[src/rtl/coverfloat_pkg.sv]
`default_nettype none
// ============================================================================
// Module   : coverfloat_pkg
// Purpose  : Shared constants and types for the cover-vector scheduler.
//            Defines the packed cover-vector width, the op-field geometry and
//            the scheduler state encoding.
// Ports    : none (package)
// Revision : 1.0 - initial release
// ============================================================================
package coverfloat_pkg;

  localparam int COVER_VECTOR_WIDTH = 32;
  // The op field occupies the top OP_W bits of a cover vector.
  localparam int OP_W               = 8;
  localparam int OP_LSB             = COVER_VECTOR_WIDTH - OP_W;

  typedef enum logic [1:0] {
    SCH_IDLE  = 2'd0,
    SCH_RUN   = 2'd1,
    SCH_DRAIN = 2'd2,
    SCH_DONE  = 2'd3
  } sched_state_t;

endpackage : coverfloat_pkg
`default_nettype wire

[src/rtl/coverfloat_vec_fifo.sv]
`default_nettype none
// ============================================================================
// Module   : coverfloat_vec_fifo
// Purpose  : Synchronous FIFO with a registered head output. The head
//            register always holds the oldest entry while non-empty and
//            keeps its last value once the FIFO drains.
// Ports    : clk, rst_n      - clock / asynchronous active-low reset
//            push, din       - write request and data (ignored when full)
//            pop             - read request (ignored when empty)
//            dout            - registered head entry
//            full, empty     - occupancy flags
// Revision : 1.0 - initial release
// ============================================================================
module coverfloat_vec_fifo #(
  parameter int WIDTH = 8,
  parameter int DEPTH = 8
) (
  input  logic             clk,
  input  logic             rst_n,
  input  logic             push,
  input  logic [WIDTH-1:0] din,
  input  logic             pop,
  output logic [WIDTH-1:0] dout,
  output logic             full,
  output logic             empty
);

  localparam int            AW       = $clog2(DEPTH);
  localparam logic [AW:0]   FULL_CNT = (AW + 1)'(DEPTH);
  localparam logic [AW:0]   ONE_CNT  = (AW + 1)'(1);

  logic [WIDTH-1:0] mem [DEPTH];
  logic [AW-1:0]    wr_ptr;
  logic [AW-1:0]    rd_ptr;
  logic [AW-1:0]    rd_ptr_nxt;
  logic [AW:0]      count;
  logic             do_push;
  logic             do_pop;

  assign empty      = (count == '0);
  assign full       = (count == FULL_CNT);
  assign do_push    = push && !full;
  assign do_pop     = pop && !empty;
  assign rd_ptr_nxt = rd_ptr + AW'(1);

  always_ff @(posedge clk) begin
    if (do_push) begin
      mem[wr_ptr] <= din;
    end
  end

  always_ff @(posedge clk or negedge rst_n) begin
    if (!rst_n) begin
      wr_ptr <= '0;
      rd_ptr <= '0;
      count  <= '0;
    end else begin
      if (do_push) begin
        wr_ptr <= wr_ptr + AW'(1);
      end
      if (do_pop) begin
        rd_ptr <= rd_ptr_nxt;
      end
      unique case ({do_push, do_pop})
        2'b10:   count <= count + ONE_CNT;
        2'b01:   count <= count - ONE_CNT;
        default: count <= count;
      endcase
    end
  end

  // Head register: reload only when the oldest entry changes. When the
  // memory holds nothing beyond the entry leaving, the incoming word goes
  // straight to the head so it is visible the cycle after the push.
  always_ff @(posedge clk or negedge rst_n) begin
    if (!rst_n) begin
      dout <= '0;
    end else if (do_pop && (count > ONE_CNT)) begin
      dout <= mem[rd_ptr_nxt];
    end else if (do_push && (empty || (do_pop && (count == ONE_CNT)))) begin
      dout <= din;
    end
  end

endmodule : coverfloat_vec_fifo
`default_nettype wire

[src/rtl/coverfloat_vector_sched.sv]
`default_nettype none
// ============================================================================
// Module   : coverfloat_vector_sched
// Purpose  : Multi-source cover-vector scheduler. Round-robin arbitration
//            across NSRC producers, FIFO buffering, single-handshake delivery
//            to the coverage sampler and start/drain/done run sequencing.
// Optional : COVERFLOAT_OP_FILTER_EN adds op_drop_en / op_drop_code inputs
//            and drop_count output; matching vectors are acknowledged but not
//            buffered.
// Ports    : clk, rst_n             - clock / asynchronous active-low reset
//            start                  - begin or restart a run (IDLE/DONE only)
//            src_valid/vec/last     - per-source offer, source i at [i*VW +: VW]
//            src_ready              - one-hot grant
//            smp_valid/vec/src      - sampler side, smp_ready accepts
//            busy, done             - registered run status
//            vec_count              - vectors delivered this run
// Revision : 1.0 - initial release
// ============================================================================
module coverfloat_vector_sched
  import coverfloat_pkg::*;
#(
  parameter  int NSRC  = 4,
  parameter  int DEPTH = 8,
  parameter  int VW    = COVER_VECTOR_WIDTH,
  localparam int SW    = (NSRC > 1) ? $clog2(NSRC) : 1
) (
  input  logic               clk,
  input  logic               rst_n,
  input  logic               start,
  input  logic [NSRC-1:0]    src_valid,
  input  logic [NSRC*VW-1:0] src_vec,
  input  logic [NSRC-1:0]    src_last,
  output logic [NSRC-1:0]    src_ready,
  output logic               smp_valid,
  output logic [VW-1:0]      smp_vec,
  output logic [SW-1:0]      smp_src,
  input  logic               smp_ready,
  output logic               busy,
  output logic               done,
  output logic [31:0]        vec_count
`ifdef COVERFLOAT_OP_FILTER_EN
  ,
  input  logic               op_drop_en,
  input  logic [OP_W-1:0]    op_drop_code,
  output logic [31:0]        drop_count
`endif
);

  sched_state_t     state;
  sched_state_t     state_nxt;
  logic [SW-1:0]    rr_ptr;
  logic [SW-1:0]    grant_idx;
  logic             grant_any;
  logic [NSRC-1:0]  grant;
  logic [NSRC-1:0]  finished;
  logic [VW-1:0]    xfer_vec;
  logic             xfer_last;
  logic             restart;
  logic             grant_en;
  logic             busy_d;
  logic             done_d;
  logic             drop_hit;
  logic             fifo_push;
  logic             fifo_pop;
  logic             fifo_full;
  logic             fifo_empty;
  logic [SW+VW-1:0] fifo_dout;

  // A start is only meaningful when no run is in flight.
  assign restart = start && ((state == SCH_IDLE) || (state == SCH_DONE));

  // --------------------------------------------------------------------------
  // FSM: state register
  // --------------------------------------------------------------------------
  always_ff @(posedge clk or negedge rst_n) begin
    if (!rst_n) begin
      state <= SCH_IDLE;
    end else begin
      state <= state_nxt;
    end
  end

  // --------------------------------------------------------------------------
  // FSM: next state
  // --------------------------------------------------------------------------
  always_comb begin
    state_nxt = state;
    unique case (state)
      SCH_IDLE:  if (start)       state_nxt = SCH_RUN;
      SCH_RUN:   if (&finished)   state_nxt = SCH_DRAIN;
      SCH_DRAIN: if (fifo_empty)  state_nxt = SCH_DONE;
      SCH_DONE:  if (start)       state_nxt = SCH_RUN;
      default:                    state_nxt = SCH_IDLE;
    endcase
  end

  // --------------------------------------------------------------------------
  // FSM: outputs. busy/done are taken from the next state so the registered
  // copies line up with the state register.
  // --------------------------------------------------------------------------
  always_comb begin
    grant_en = (state == SCH_RUN) && !fifo_full;
    busy_d   = (state_nxt == SCH_RUN) || (state_nxt == SCH_DRAIN);
    done_d   = (state_nxt == SCH_DONE);
  end

  always_ff @(posedge clk or negedge rst_n) begin
    if (!rst_n) begin
      busy <= 1'b0;
      done <= 1'b0;
    end else begin
      busy <= busy_d;
      done <= done_d;
    end
  end

  // --------------------------------------------------------------------------
  // Round-robin arbiter: first eligible source at or above rr_ptr, wrapping.
  // Depends only on src_valid and registered state, never on smp_ready.
  // --------------------------------------------------------------------------
  always_comb begin
    int idx;
    idx       = 0;
    grant     = '0;
    grant_idx = '0;
    grant_any = 1'b0;
    if (grant_en) begin
      for (int k = 0; k < NSRC; k++) begin
        idx = int'(rr_ptr) + k;
        if (idx >= NSRC) begin
          idx = idx - NSRC;
        end
        if (!grant_any && src_valid[idx] && !finished[idx]) begin
          grant_any = 1'b1;
          grant_idx = SW'(idx);
        end
      end
    end
    if (grant_any) begin
      grant[grant_idx] = 1'b1;
    end
  end

  assign src_ready = grant;

  // Select the granted source's vector and last flag.
  always_comb begin
    xfer_vec  = '0;
    xfer_last = 1'b0;
    for (int i = 0; i < NSRC; i++) begin
      if (grant[i]) begin
        xfer_vec  = src_vec[i*VW +: VW];
        xfer_last = src_last[i];
      end
    end
  end

  always_ff @(posedge clk or negedge rst_n) begin
    if (!rst_n) begin
      rr_ptr   <= '0;
      finished <= '0;
    end else if (restart) begin
      rr_ptr   <= '0;
      finished <= '0;
    end else if (grant_any) begin
      rr_ptr   <= (grant_idx == SW'(NSRC - 1)) ? '0 : grant_idx + SW'(1);
      finished <= finished | (grant & {NSRC{xfer_last}});
    end
  end

  // --------------------------------------------------------------------------
  // Optional op filter: dropped vectors are still acknowledged to the source.
  // --------------------------------------------------------------------------
`ifdef COVERFLOAT_OP_FILTER_EN
  assign drop_hit = op_drop_en && (xfer_vec[VW-OP_W +: OP_W] == op_drop_code);

  always_ff @(posedge clk or negedge rst_n) begin
    if (!rst_n) begin
      drop_count <= '0;
    end else if (restart) begin
      drop_count <= '0;
    end else if (grant_any && drop_hit) begin
      drop_count <= drop_count + 32'd1;
    end
  end
`else
  assign drop_hit = 1'b0;
`endif

  // --------------------------------------------------------------------------
  // Buffer and sampler interface
  // --------------------------------------------------------------------------
  assign fifo_push = grant_any && !drop_hit;
  assign fifo_pop  = smp_ready && !fifo_empty;

  coverfloat_vec_fifo #(
    .WIDTH (SW + VW),
    .DEPTH (DEPTH)
  ) u_fifo (
    .clk   (clk),
    .rst_n (rst_n),
    .push  (fifo_push),
    .din   ({grant_idx, xfer_vec}),
    .pop   (fifo_pop),
    .dout  (fifo_dout),
    .full  (fifo_full),
    .empty (fifo_empty)
  );

  assign smp_valid = !fifo_empty;
  assign smp_vec   = fifo_dout[VW-1:0];
  assign smp_src   = fifo_dout[SW+VW-1:VW];

  always_ff @(posedge clk or negedge rst_n) begin
    if (!rst_n) begin
      vec_count <= '0;
    end else if (restart) begin
      vec_count <= '0;
    end else if (fifo_pop) begin
      vec_count <= vec_count + 32'd1;
    end
  end

endmodule : coverfloat_vector_sched
`default_nettype wire
[config.mk]
export PLATFORM = ihp-sg13g2
export DESIGN_NAME = coverfloat_vector_sched
export DESIGN_NICKNAME = d
export VERILOG_FILES = /design/src/rtl/coverfloat_pkg.sv /design/src/rtl/coverfloat_vec_fifo.sv /design/src/rtl/coverfloat_vector_sched.sv
export SDC_FILE = /design/constraint.sdc
export NUM_CORES = 1
export LEC_CHECK = 0
export BUFFER_PORTS_ARGS = -buffer_cell sg13g2_buf_2
export CORE_MARGIN = 24
export CORE_UTILIZATION = 51
export CTS_BUF_LIST = sg13g2_buf_8
export DETAILED_ROUTE_END_ITERATION = 8
export PLACE_DENSITY_LB_ADDON = 0.25
export SLEW_MARGIN = 40
export SYNTH_ARGS = -nofsm -noshare
export SYNTH_HDL_FRONTEND = slang
export SYNTH_HIERARCHICAL = 1
export SYNTH_SLANG_ARGS = --single-unit
[constraint.sdc]
create_clock -name clk -period 2.8 [get_ports clk]
set_input_delay 0.14 -clock clk [delete_from_list [all_inputs] [get_ports clk]]
set_output_delay 0.14 -clock clk [all_outputs]
set_load 0.01 [all_outputs]
==> results of run 1 <==
## power groups by stage
stage / Sequential [mW] / Clock (mW) / Combinational [mW]
global placement: 10.7 / 0 / 7.38
CTS: 10.7 / 2.78 / 7.60
detailed placement: 10.7 / 0 / 7.54
floorplan: 10.5 / 0 / 5.90
finish: 10.6 / 2.76 / 7.59
global route: 10.8 / 2.98 / 8.30
## path summary, 6_finish.rpt
check	start	endpoint	slack (ns)	cells past startpoint
hold reg to reg	u_fifo/dout[27]	u_fifo/dout[27]	0.30	2
max in group asynchronous	rst_n	vec_count[21]	1.91	4
hold / removal	src_last[3]	finished[3]	0.03	3
setup reg to reg	u_fifo/count[0]	u_fifo/mem[4][13]	0.46	9
min in group asynchronous	rst_n	state[0]	0.10	1
setup / recovery	u_fifo/count[0]	u_fifo/mem[4][13]	0.46	9
## cells in the final DEF, fill, tap and decap left out, types with 15 or more instances in the layout
cell | netlist | final
nand2_1 | 72 | 72
mux2_1 | 370 | 370
xnor2_1 | 21 | 21
and2_1 | 15 | 15
tiehi | 1 | 272
xor2_1 | 20 | 20
buf_1 | 63 | 166
a221oi_1 | 103 | 103
nor3_1 | 39 | 39
buf_8 | 29 | 59
nor2_1 | 50 | 50
dfrbpq_1 | 358 | 358
buf_2 | 35 | 229
a21o_1 | 38 | 38
inv_1 | 49 | 49
a22oi_1 | 73 | 73
## logic make-up after synthesis
group                     after synthesis  share of synthesized area
muxes                                 370                      0.206
other                                   1                   0.000223
xor gates and xnor gates               41                     0.0183
AOI/OAI and AO/OA                     238                     0.0922
buffers and inverters                 200                     0.0757
and+or+nand+nor                       248                     0.0690
DFF                                   358                      0.538
## final cells by class
type / instances / area share
clock inverters: 1 / 0.000195
flip-flops and latches: 358 / 0.471
multi-input cells: 897 / 0.338
repair buffers: 408 / 0.0939
inverters: 51 / 0.00766
tie cells: 272 / 0.0531
clock buffers: 57 / 0.0361
## worst max-delay path, delay by kind of cell, from the launching register on
family,cells,cell delay (ns)
compound gates,1,0.24
buf+inv,2,0.46
flops,1,0.26
mux,1,0.20
simple gates,5,1.06
## Yosys cell counts (20+ instances only)
cell type,n,share of area
mux2_1,370,0.21
buf_8,29,0.021
inv_1,49,0.0082
nor3_1,39,0.011
nand2_1,72,0.016
a21o_1,38,0.015
a221oi_1,103,0.046
dfrbpq_1,358,0.54
buf_2,35,0.0097
nor2_1,50,0.011
xnor2_1,21,0.0094
a22oi_1,73,0.024
buf_1,63,0.014
xor2_1,20,0.0089
## flip-flops by register name, summed over array words and instances, names as in the netlist
| name | flops |
|---|---|
| u_fifo/wr_ptr | 3 |
| state | 2 |
| u_fifo/count | 4 |
| u_fifo/mem | 272 |
| u_fifo/dout | 34 |
| rr_ptr | 2 |
| vec_count | 32 |
| busy | 1 |
| u_fifo/rd_ptr | 3 |
| done | 1 |
| finished | 4 |
## through the flow
| step | hold WS [ns] | total power [mW] |
|---|---|---|
| floorplan | 0.237 | 16.4 |
| global placement | 0.283 | 18.0 |
| detailed placement | 0.289 | 18.3 |
| CTS | 0.00267 | 21.0 |
| global route | 0.00245 | 22.1 |
| finish | 0.0301 | 21.0 |
## layer usage
| layer | up-vias | share of wire | track usage | wire length, um |
|---|---|---|---|---|
| Metal1 | 6491 | - | - | - |
| Metal5 | - | 0.00034 | 0 | 23 |
| Metal4 | 4 | 0.031 | 0.000712 | 2070 |
| Metal2 | 5940 | 0.56 | 0.249 | 37900 |
| Metal3 | 304 | 0.41 | 0.142 | 27200 |
==> flow_summary_export.csv, run 1 <==
group,metric,value,unit
status,status,"complete, no violations",
power_and_ir_drop,p_seq_frac,0.507,
die,die_h,301,um
detailed_routing,drc,0,
critical_path,worst_path_max_delay_cell,"nor4_2",
logic_synthesis,ys_seq_area_frac,0.538,
global_routing,grt_max_degree,9,
power_and_ir_drop,power.share.clock,0.131,
clock_tree,cts_buffers,54,
die,io_pins,213,
critical_path,crit_required,2.97,ns
sta,drv_fanout,0,
sta,slew_viol_final,0,
die,initial_core_util,0.517,
power_and_ir_drop,p_switching,6.09,mW
critical_path,worst_path_largest_cell_delay,0.45,ns
sta,finClkSkew,0.00804,ns
placement,dp.cells,1984,
worst_hold_path,min_path_type,"input pin to flop",
die,n_tap_cell,0,
logic_synthesis,ys_warn_count,4,
critical_path,crit_type,"flop to flop",
placement,placed_area,35800,um2
sta,tns,0,ns
clock_tree,path_clk_slew,0.04,ns
die,core_area,63000,um2
final_layout,area_growth,14.2,%
placement,io_buffers,212,
global_routing,antenna_found_initial,0,
critical_path,end_kind,"flop",
power_and_ir_drop,ir_drop,12.6,mV
sta,layout_setup_ws,0.464,ns
job,cap_violations,0,
clock_tree,cts_max_level,3,
final_layout,fin_util,0.591,
final_layout,drive_above_1_share,0.157,
power_and_ir_drop,powerDensity,564,nW/um2
final_layout,fillCellCount,3144,
sta,fmax,0.428,GHz
die,die_x,301,um
placement,place_ws,0.487,ns
sta,rsz0062_at_grt,"false",
logic_synthesis,synth_seq_cells,358,
clock_tree,holdBufCountCts,1,
detailed_routing,antenna_left,0,
sta,period_share,0.834,
global_routing,grt_pass1_wl,101,mm
global_routing,grt_overflow,0,
sta,finalHoldViolations,0,
critical_path,crit_arrival,2.51,ns
final_layout,regArea,17500,um2
final_layout,insertedDiodeCount,0,
logic_synthesis,ys.flop_type,"dfrbpq_1",
logic_synthesis,ys_types,40,
detailed_routing,num_vias,12700,
final_layout,instances_no_fill,2044,
final_layout,finalNetCount,2182,
power_and_ir_drop,leakage,1840,nW
clock_tree,insertion_delay,0.30,ns
critical_path,cp-start-kind,"flop",
final_layout,multi_input_area,12600,um2
logic_synthesis,syn_area_per_cell,22.4,um2
clock_tree,cts_tree,"built",
placement,place.gp.congestion,0.523,
power_and_ir_drop,internal-power,14.9,mW
die,num_rows,66,
detailed_routing,wl,67.2,mm
logic_synthesis,syn_inst,1456,
critical_path,crit_chain,"nor3_2 > and2_1 > or2_2 > nor2_1 > inv_1 > a21o_1 > nor4_2 > buf_2 > mux2_1",
sta,setup_viol,0,
power_and_ir_drop,p_comb_frac,0.361,
sta,worstMarginPinSlew,0.683,ns
clock_tree,post_cts_resized,0,
clock_tree,cts_buffer_depth,3,
global_routing,grtUsageTotal,0.0953,
detailed_routing,drtPass1Iterations,5,
clock_tree,clockRootBuffer,"buf_8",
sta,fin_crit,2.34,ns
die,dieArea,90400,um2
global_routing,grt_pass1_vias,13400,
detailed_routing,routedWlPerCell,32.9,um
critical_path,cp_max_fo,8,
sta,slew-limit-headroom,0.727,
final_layout,fin_area,37200,um2
power_and_ir_drop,netSwitchingFraction,0.290,
clock_tree,numClockSinks,358,
detailed_routing,drtIter0Drc,731,
placement,hpwl,52.2,mm
detailed_routing,avgViaCountPerCell,6.23,
clock_tree,cts_setup_buffers,0,
logic_synthesis,synthesis.area,32600,um2
Power figures use the tool's default switching activity.
==> run 2, diff against run 1 <==
clock period = 2.1 ns   (was 2.8 ns; I/O delays follow)
==> flow_summary_export.csv, run 2 (synthesized netlist as in run 1, its figures left out) <==
group,metric,value,unit
status,status,"complete, no violations",
detailed_routing,wl,66.6,mm
worst_hold_path,min_path_type,"input pin to flop",
placement,place_ws,0.0617,ns
critical_path,r2r_slack,0.13,ns
power_and_ir_drop,p_switching,8.07,mW
clock_tree,cts_max_level,3,
die,core_area,63000,um2
power_and_ir_drop,ir_drop,15.6,mV
power_and_ir_drop,power.share.clock,0.131,
critical_path,crit_buf_inv,4,
job,cap_violations,0,
final_layout,drive_above_1_share,0.163,
final_layout,fillCellCount,3174,
critical_path,cp-start-kind,"flop",
power_and_ir_drop,powerDensity,748,nW/um2
global_routing,grt_max_degree,9,
sta,tns,0,ns
die,num_rows,66,
clock_tree,numClockSinks,358,
clock_tree,path_clk_slew,0.03,ns
detailed_routing,num_vias,12900,
global_routing,grt_overflow,0,
critical_path,worst-r2r-cell-count,11,
detailed_routing,drc,0,
critical_path,worst_path_largest_cell_delay,0.24,ns
detailed_routing,dr_wl_metal4,2.69,mm
critical_path,crit_required,2.27,ns
die,die_x,301,um
final_layout,final_cell_mix,"370 x mux2_1, 358 x dfrbpq_1, 272 x tiehi",
detailed_routing,drtIter0Drc,777,
placement,dp.cells,2011,
die,dieArea,90400,um2
global_routing,antenna_found_initial,1,
clock_tree,cts_tree,"built",
sta,period_share,0.937,
sta,setup_viol,0,
detailed_routing,antenna_left,0,
power_and_ir_drop,p_seq_frac,0.505,
power_and_ir_drop,internal-power,20.0,mW
die,initial_core_util,0.517,
critical_path,end_kind,"flop",
sta,layout_setup_ws,0.132,ns
critical_path,crit_type,"flop to flop",
critical_path,timing.rr.end,"u_fifo/mem[0][2]",
sta,drv_fanout,0,
final_layout,fin_area,37500,um2
critical_path,r2r-start,"rr_ptr[1]",
clock_tree,insertion_delay,0.30,ns
sta,fin_crit,1.97,ns
sta,fmax,0.508,GHz
worst_hold_path,holdPathStages,4,
worst_hold_path,whs_endpoint,"state[1]",
sta,slew-limit-headroom,0.820,
die,io_pins,213,
final_layout,largest-register,"u_fifo/mem",
clock_tree,cts_buffers,54,
global_routing,grt_pass1_wl,99.4,mm
final_layout,final_common_cell,"mux2_1",
die,die_h,301,um
placement,hpwl,52.0,mm
critical_path,crit_chain,"nand3b_1 > a21o_2 > nand3_1 > buf_1 > buf_1 > buf_2 > mux2_1 > nand2_1 > nand2_1 > buf_1 > mux2_1",
critical_path,crit_arrival,2.14,ns
power_and_ir_drop,netSwitchingFraction,0.287,
final_layout,insertedDiodeCount,0,
detailed_routing,drt-metal2-wl,36.6,mm
die,n_tap_cell,0,
critical_path,crit_family,"buffers and inverters",
critical_path,worst_path_max_delay_cell,"dfrbpq_1",
detailed_routing,metal3_length,27.3,mm
detailed_routing,avgViaCountPerCell,6.20,
final_layout,area_growth,15.2,%
sta,finalHoldViolations,0,
critical_path,cp_common_cell,"buf_1",
final_layout,largest_registers,"u_fifo/mem: 272 flops, u_fifo/dout: 34 flops, vec_count: 32 flops",
clock_tree,clockRootBuffer,"buf_8",
sta,finClkSkew,0.0145,ns
detailed_routing,routedWlPerCell,32.0,um
sta,worstMarginPinSlew,0.451,ns
final_layout,largest_reg_flops,272,
global_routing,grt_pass1_vias,13400,
placement,io_buffers,212,
clock_tree,cts_buffer_depth,3,
placement,placed_area,36100,um2
sta,slew_viol_final,0,
power_and_ir_drop,leakage,1820,nW
final_layout,instances_no_fill,2079,
global_routing,grtUsageTotal,0.0941,
final_layout,finalNetCount,2216,
power_and_ir_drop,p_comb_frac,0.364,
placement,place.gp.congestion,0.520,
critical_path,cp_max_fo,8,
worst_hold_path,hp-start,"start",
detailed_routing,drtPass1Iterations,5,
power_and_ir_drop,power,28.1,mW
[run 2: cell count changes in the layout (fill, tap and decap cells not counted), sizes merged]
cell         delta
inv             +1
dlygate4sd3     +2
buf            +32
[run 2: how the worst max path moves through the flow]
| stage | startpoint | end | cells after the start |
|---|---|---|---|
| after floorplan | u_fifo/count[2] | u_fifo/mem[4][32] | 13 |
| after global placement | finished[0] | u_fifo/mem[5][1] | 11 |
| after detailed placement | finished[0] | u_fifo/mem[3][1] | 11 |
| after CTS | finished[0] | u_fifo/mem[3][1] | 11 |
| after global routing | rr_ptr[1] | u_fifo/mem[3][5] | 11 |
| final | rr_ptr[1] | u_fifo/mem[0][2] | 11 |
[run 2: what timing repair did]
action,4_1_cts,5_1_grt
resized for setup,0,4
hold buffers,4,0
hold endpoints to repair,4,0
setup buffers,0,5
endpoints found under the setup margin,0,125
[run 2: tightest hold or removal path, delay by kind of cell]
family,cells,cell delay (ns)
AOI/OAI and AO/OA,1,0.08
and+or+nand+nor,2,0.09
buffers and inverters,1,0.06
[run 2: layer usage]
layer / share of wire / global-route usage / vias to the layer above
Metal1: - / - / 6571
Metal3: 0.41 / 0.142 / 329
Metal5: 0.00018 / 0 / -
Metal4: 0.040 / 0.00299 / 2
Metal2: 0.55 / 0.242 / 5985
[run 2: layout make-up]
| type | count | area [um2] | share of cell area |
|---|---|---|---|
| clock inverters | 2 | 10.9 | 0.000290 |
| repair buffers | 442 | 3800 | 0.101 |
| clock buffers | 57 | 1340 | 0.0358 |
| inverters | 51 | 285 | 0.00759 |
| tie cells | 272 | 1970 | 0.0526 |
| multi-input cells | 897 | 12600 | 0.335 |
| flip-flops and latches | 358 | 17500 | 0.467 |
[run 2: through the flow]
stage | util | hold slack (ns)
6_report | 0.596 | 0.0945
5_1_grt | 0.596 | 0.0774
2_1_floorplan | - | 0.202
3_5_place_dp | 0.572 | 0.286
3_3_place_gp | 0.572 | 0.275
4_1_cts | 0.595 | 0.0659
[run 2: power groups by stage]
stage          combinational (mW)  clock (mW)  sequential (mW)
4_1_cts                      10.2        3.69             14.2
2_1_floorplan                7.86           0             14.0
3_5_place_dp                 10.2           0             14.3
5_1_grt                      11.2        3.93             14.4
6_report                     10.2        3.67             14.2
3_3_place_gp                 9.95           0             14.2
==> run 3, diff against run 2 <==
SETUP_SLACK_MARGIN = 0.15   (was not set)
==> flow_summary_export.csv, run 3 (synthesized netlist as in run 1, its figures left out) <==
group,metric,value,unit
sta,rsz0062_at_grt,"true",
sta,fmax,0.539,GHz
die,die_x,301,um
die,initial_core_util,0.517,
power_and_ir_drop,power.share.clock,0.129,
sta,tns,0,ns
power_and_ir_drop,p_switching,8.13,mW
final_layout,largest_reg_flops,272,
power_and_ir_drop,internal-power,20.2,mW
final_layout,insertedDiodeCount,0,
sta,slew-limit-headroom,0.852,
clock_tree,cts_buffer_depth,3,
clock_tree,path_clk_slew,0.03,ns
placement,io_buffers,212,
critical_path,crit_required,2.27,ns
global_routing,antenna_found_initial,1,
critical_path,cp-start-kind,"flop",
die,core_area,63000,um2
power_and_ir_drop,p_comb_frac,0.370,
global_routing,grt_pass1_vias,13400,
power_and_ir_drop,ir_drop,17.4,mV
detailed_routing,drtIter0Drc,747,
critical_path,cp_max_fo,8,
die,die_h,301,um
detailed_routing,num_vias,12900,
clock_tree,cts_buffers,54,
detailed_routing,avgViaCountPerCell,6.15,
final_layout,final_common_cell,"mux2_1",
detailed_routing,drtPass1Iterations,4,
placement,hpwl,52.0,mm
sta,finClkSkew,0.0146,ns
sta,drv_fanout,0,
placement,placed_area,36100,um2
clock_tree,cts_tree,"built",
sta,setup_viol,0,
global_routing,grt_pass1_wl,99.5,mm
sta,finalHoldViolations,0,
status,status,"complete, no violations",
worst_hold_path,min_path_type,"input pin to flop",
sta,slew_viol_final,0,
critical_path,crit_type,"flop to flop",
critical_path,crit_arrival,2.03,ns
detailed_routing,antenna_left,0,
final_layout,finalNetCount,2228,
power_and_ir_drop,leakage,1810,nW
final_layout,area_growth,16.0,%
global_routing,grt_max_degree,9,
clock_tree,clockRootBuffer,"buf_8",
placement,dp.cells,2011,
power_and_ir_drop,p_seq_frac,0.500,
critical_path,end_kind,"flop",
sta,fin_crit,1.85,ns
final_layout,drive_above_1_share,0.180,
clock_tree,cts_max_level,3,
power_and_ir_drop,netSwitchingFraction,0.287,
sta,period_share,0.883,
clock_tree,numClockSinks,358,
clock_tree,insertion_delay,0.30,ns
die,n_tap_cell,0,
power_and_ir_drop,powerDensity,750,nW/um2
die,dieArea,90400,um2
final_layout,final_cell_mix,"370 x mux2_1, 357 x dfrbpq_1, 272 x tiehi",
job,cap_violations,0,
sta,worstMarginPinSlew,0.371,ns
die,num_rows,66,
detailed_routing,wl,66.8,mm
detailed_routing,drc,0,
detailed_routing,routedWlPerCell,31.9,um
sta,whs,0.0985,ns
die,io_pins,213,
final_layout,largest_registers,"u_fifo/mem: 272 flops, u_fifo/dout: 34 flops, vec_count: 32 flops",
placement,place.gp.congestion,0.520,
final_layout,largest-register,"u_fifo/mem",
global_routing,grt_overflow,0,
final_layout,fin_area,37800,um2
global_routing,grtUsageTotal,0.0942,
final_layout,instances_no_fill,2091,
==> run 3: area by class of cell <==
type,count,area (um2)
Clock buffer,57,1340
Clock inverter,2,10.9
Inverter,51,285
Fill cell,3155,25200
Multi-Input combinational cell,897,12600
Timing Repair Buffer,454,4050
Tie cell,272,1970
Sequential cell,358,17500
==> run 3: critical path, cell delays in order (launching register included) <==
cell and delay [ns]:
dfrbpq_1 0.25, nor3_2 0.09, and2_1 0.10, or2_2 0.19, nor2_1 0.09, inv_1 0.09
a21o_2 0.20, nor4_2 0.17, buf_2 0.12, buf_8 0.09, buf_2 0.15, mux2_1 0.19
==> run 3: final timing paths <==
path / to / slack [ns] / cells after the start / start
max in group asynchronous: u_fifo/dout[23] / 1.45 / 3 / rst_n
min reg2reg: u_fifo/rd_ptr[2] / 0.30 / 1 / u_fifo/rd_ptr[2]
max reg2reg: u_fifo/mem[6][4] / 0.25 / 11 / u_fifo/count[0]
min in group asynchronous: finished[0] / 0.23 / 2 / rst_n
min: state[1] / 0.1 / 4 / start
max: u_fifo/mem[6][4] / 0.25 / 11 / u_fifo/count[0]
==> run 3: routing by layer <==
layer / vias up / GRT usage / routed length [um]
Metal4: 0 / 0.00299 / 2660
Metal1: 6588 / - / -
Metal2: 5947 / 0.242 / 36900
Metal5: - / 0 / 0
Metal3: 334 / 0.142 / 27200
==> run 3: repair_timing <==
item | 4_1_cts | 5_1_grt
pin swaps | 2 | 6
setup buffers | 5 | 12
hold endpoints to repair | 4 | 0
hold buffers | 4 | 0
gates resized for setup | 2 | 48
endpoints found under the setup margin | 81 | 247
==> run 3: stage by stage <==
step | power, mW | setup WS [ns] | util
after CTS | 28.2 | 0.175 | 0.596
final | 28.3 | 0.246 | 0.600
after global placement | 24.2 | 0.126 | 0.572
after global routing | 29.8 | 0.0956 | 0.600
after detailed placement | 24.5 | 0.0617 | 0.572
after floorplan | 21.8 | 0.435 | -
==> run 3: power by group through the flow <==
stage / sequential (mW) / combinational (mW) / clock, mW
after global routing: 14.4 / 11.5 / 3.93
after floorplan: 14.0 / 7.86 / 0
after CTS: 14.2 / 10.3 / 3.69
after detailed placement: 14.3 / 10.2 / 0
final: 14.2 / 10.5 / 3.67
after global placement: 14.2 / 9.95 / 0
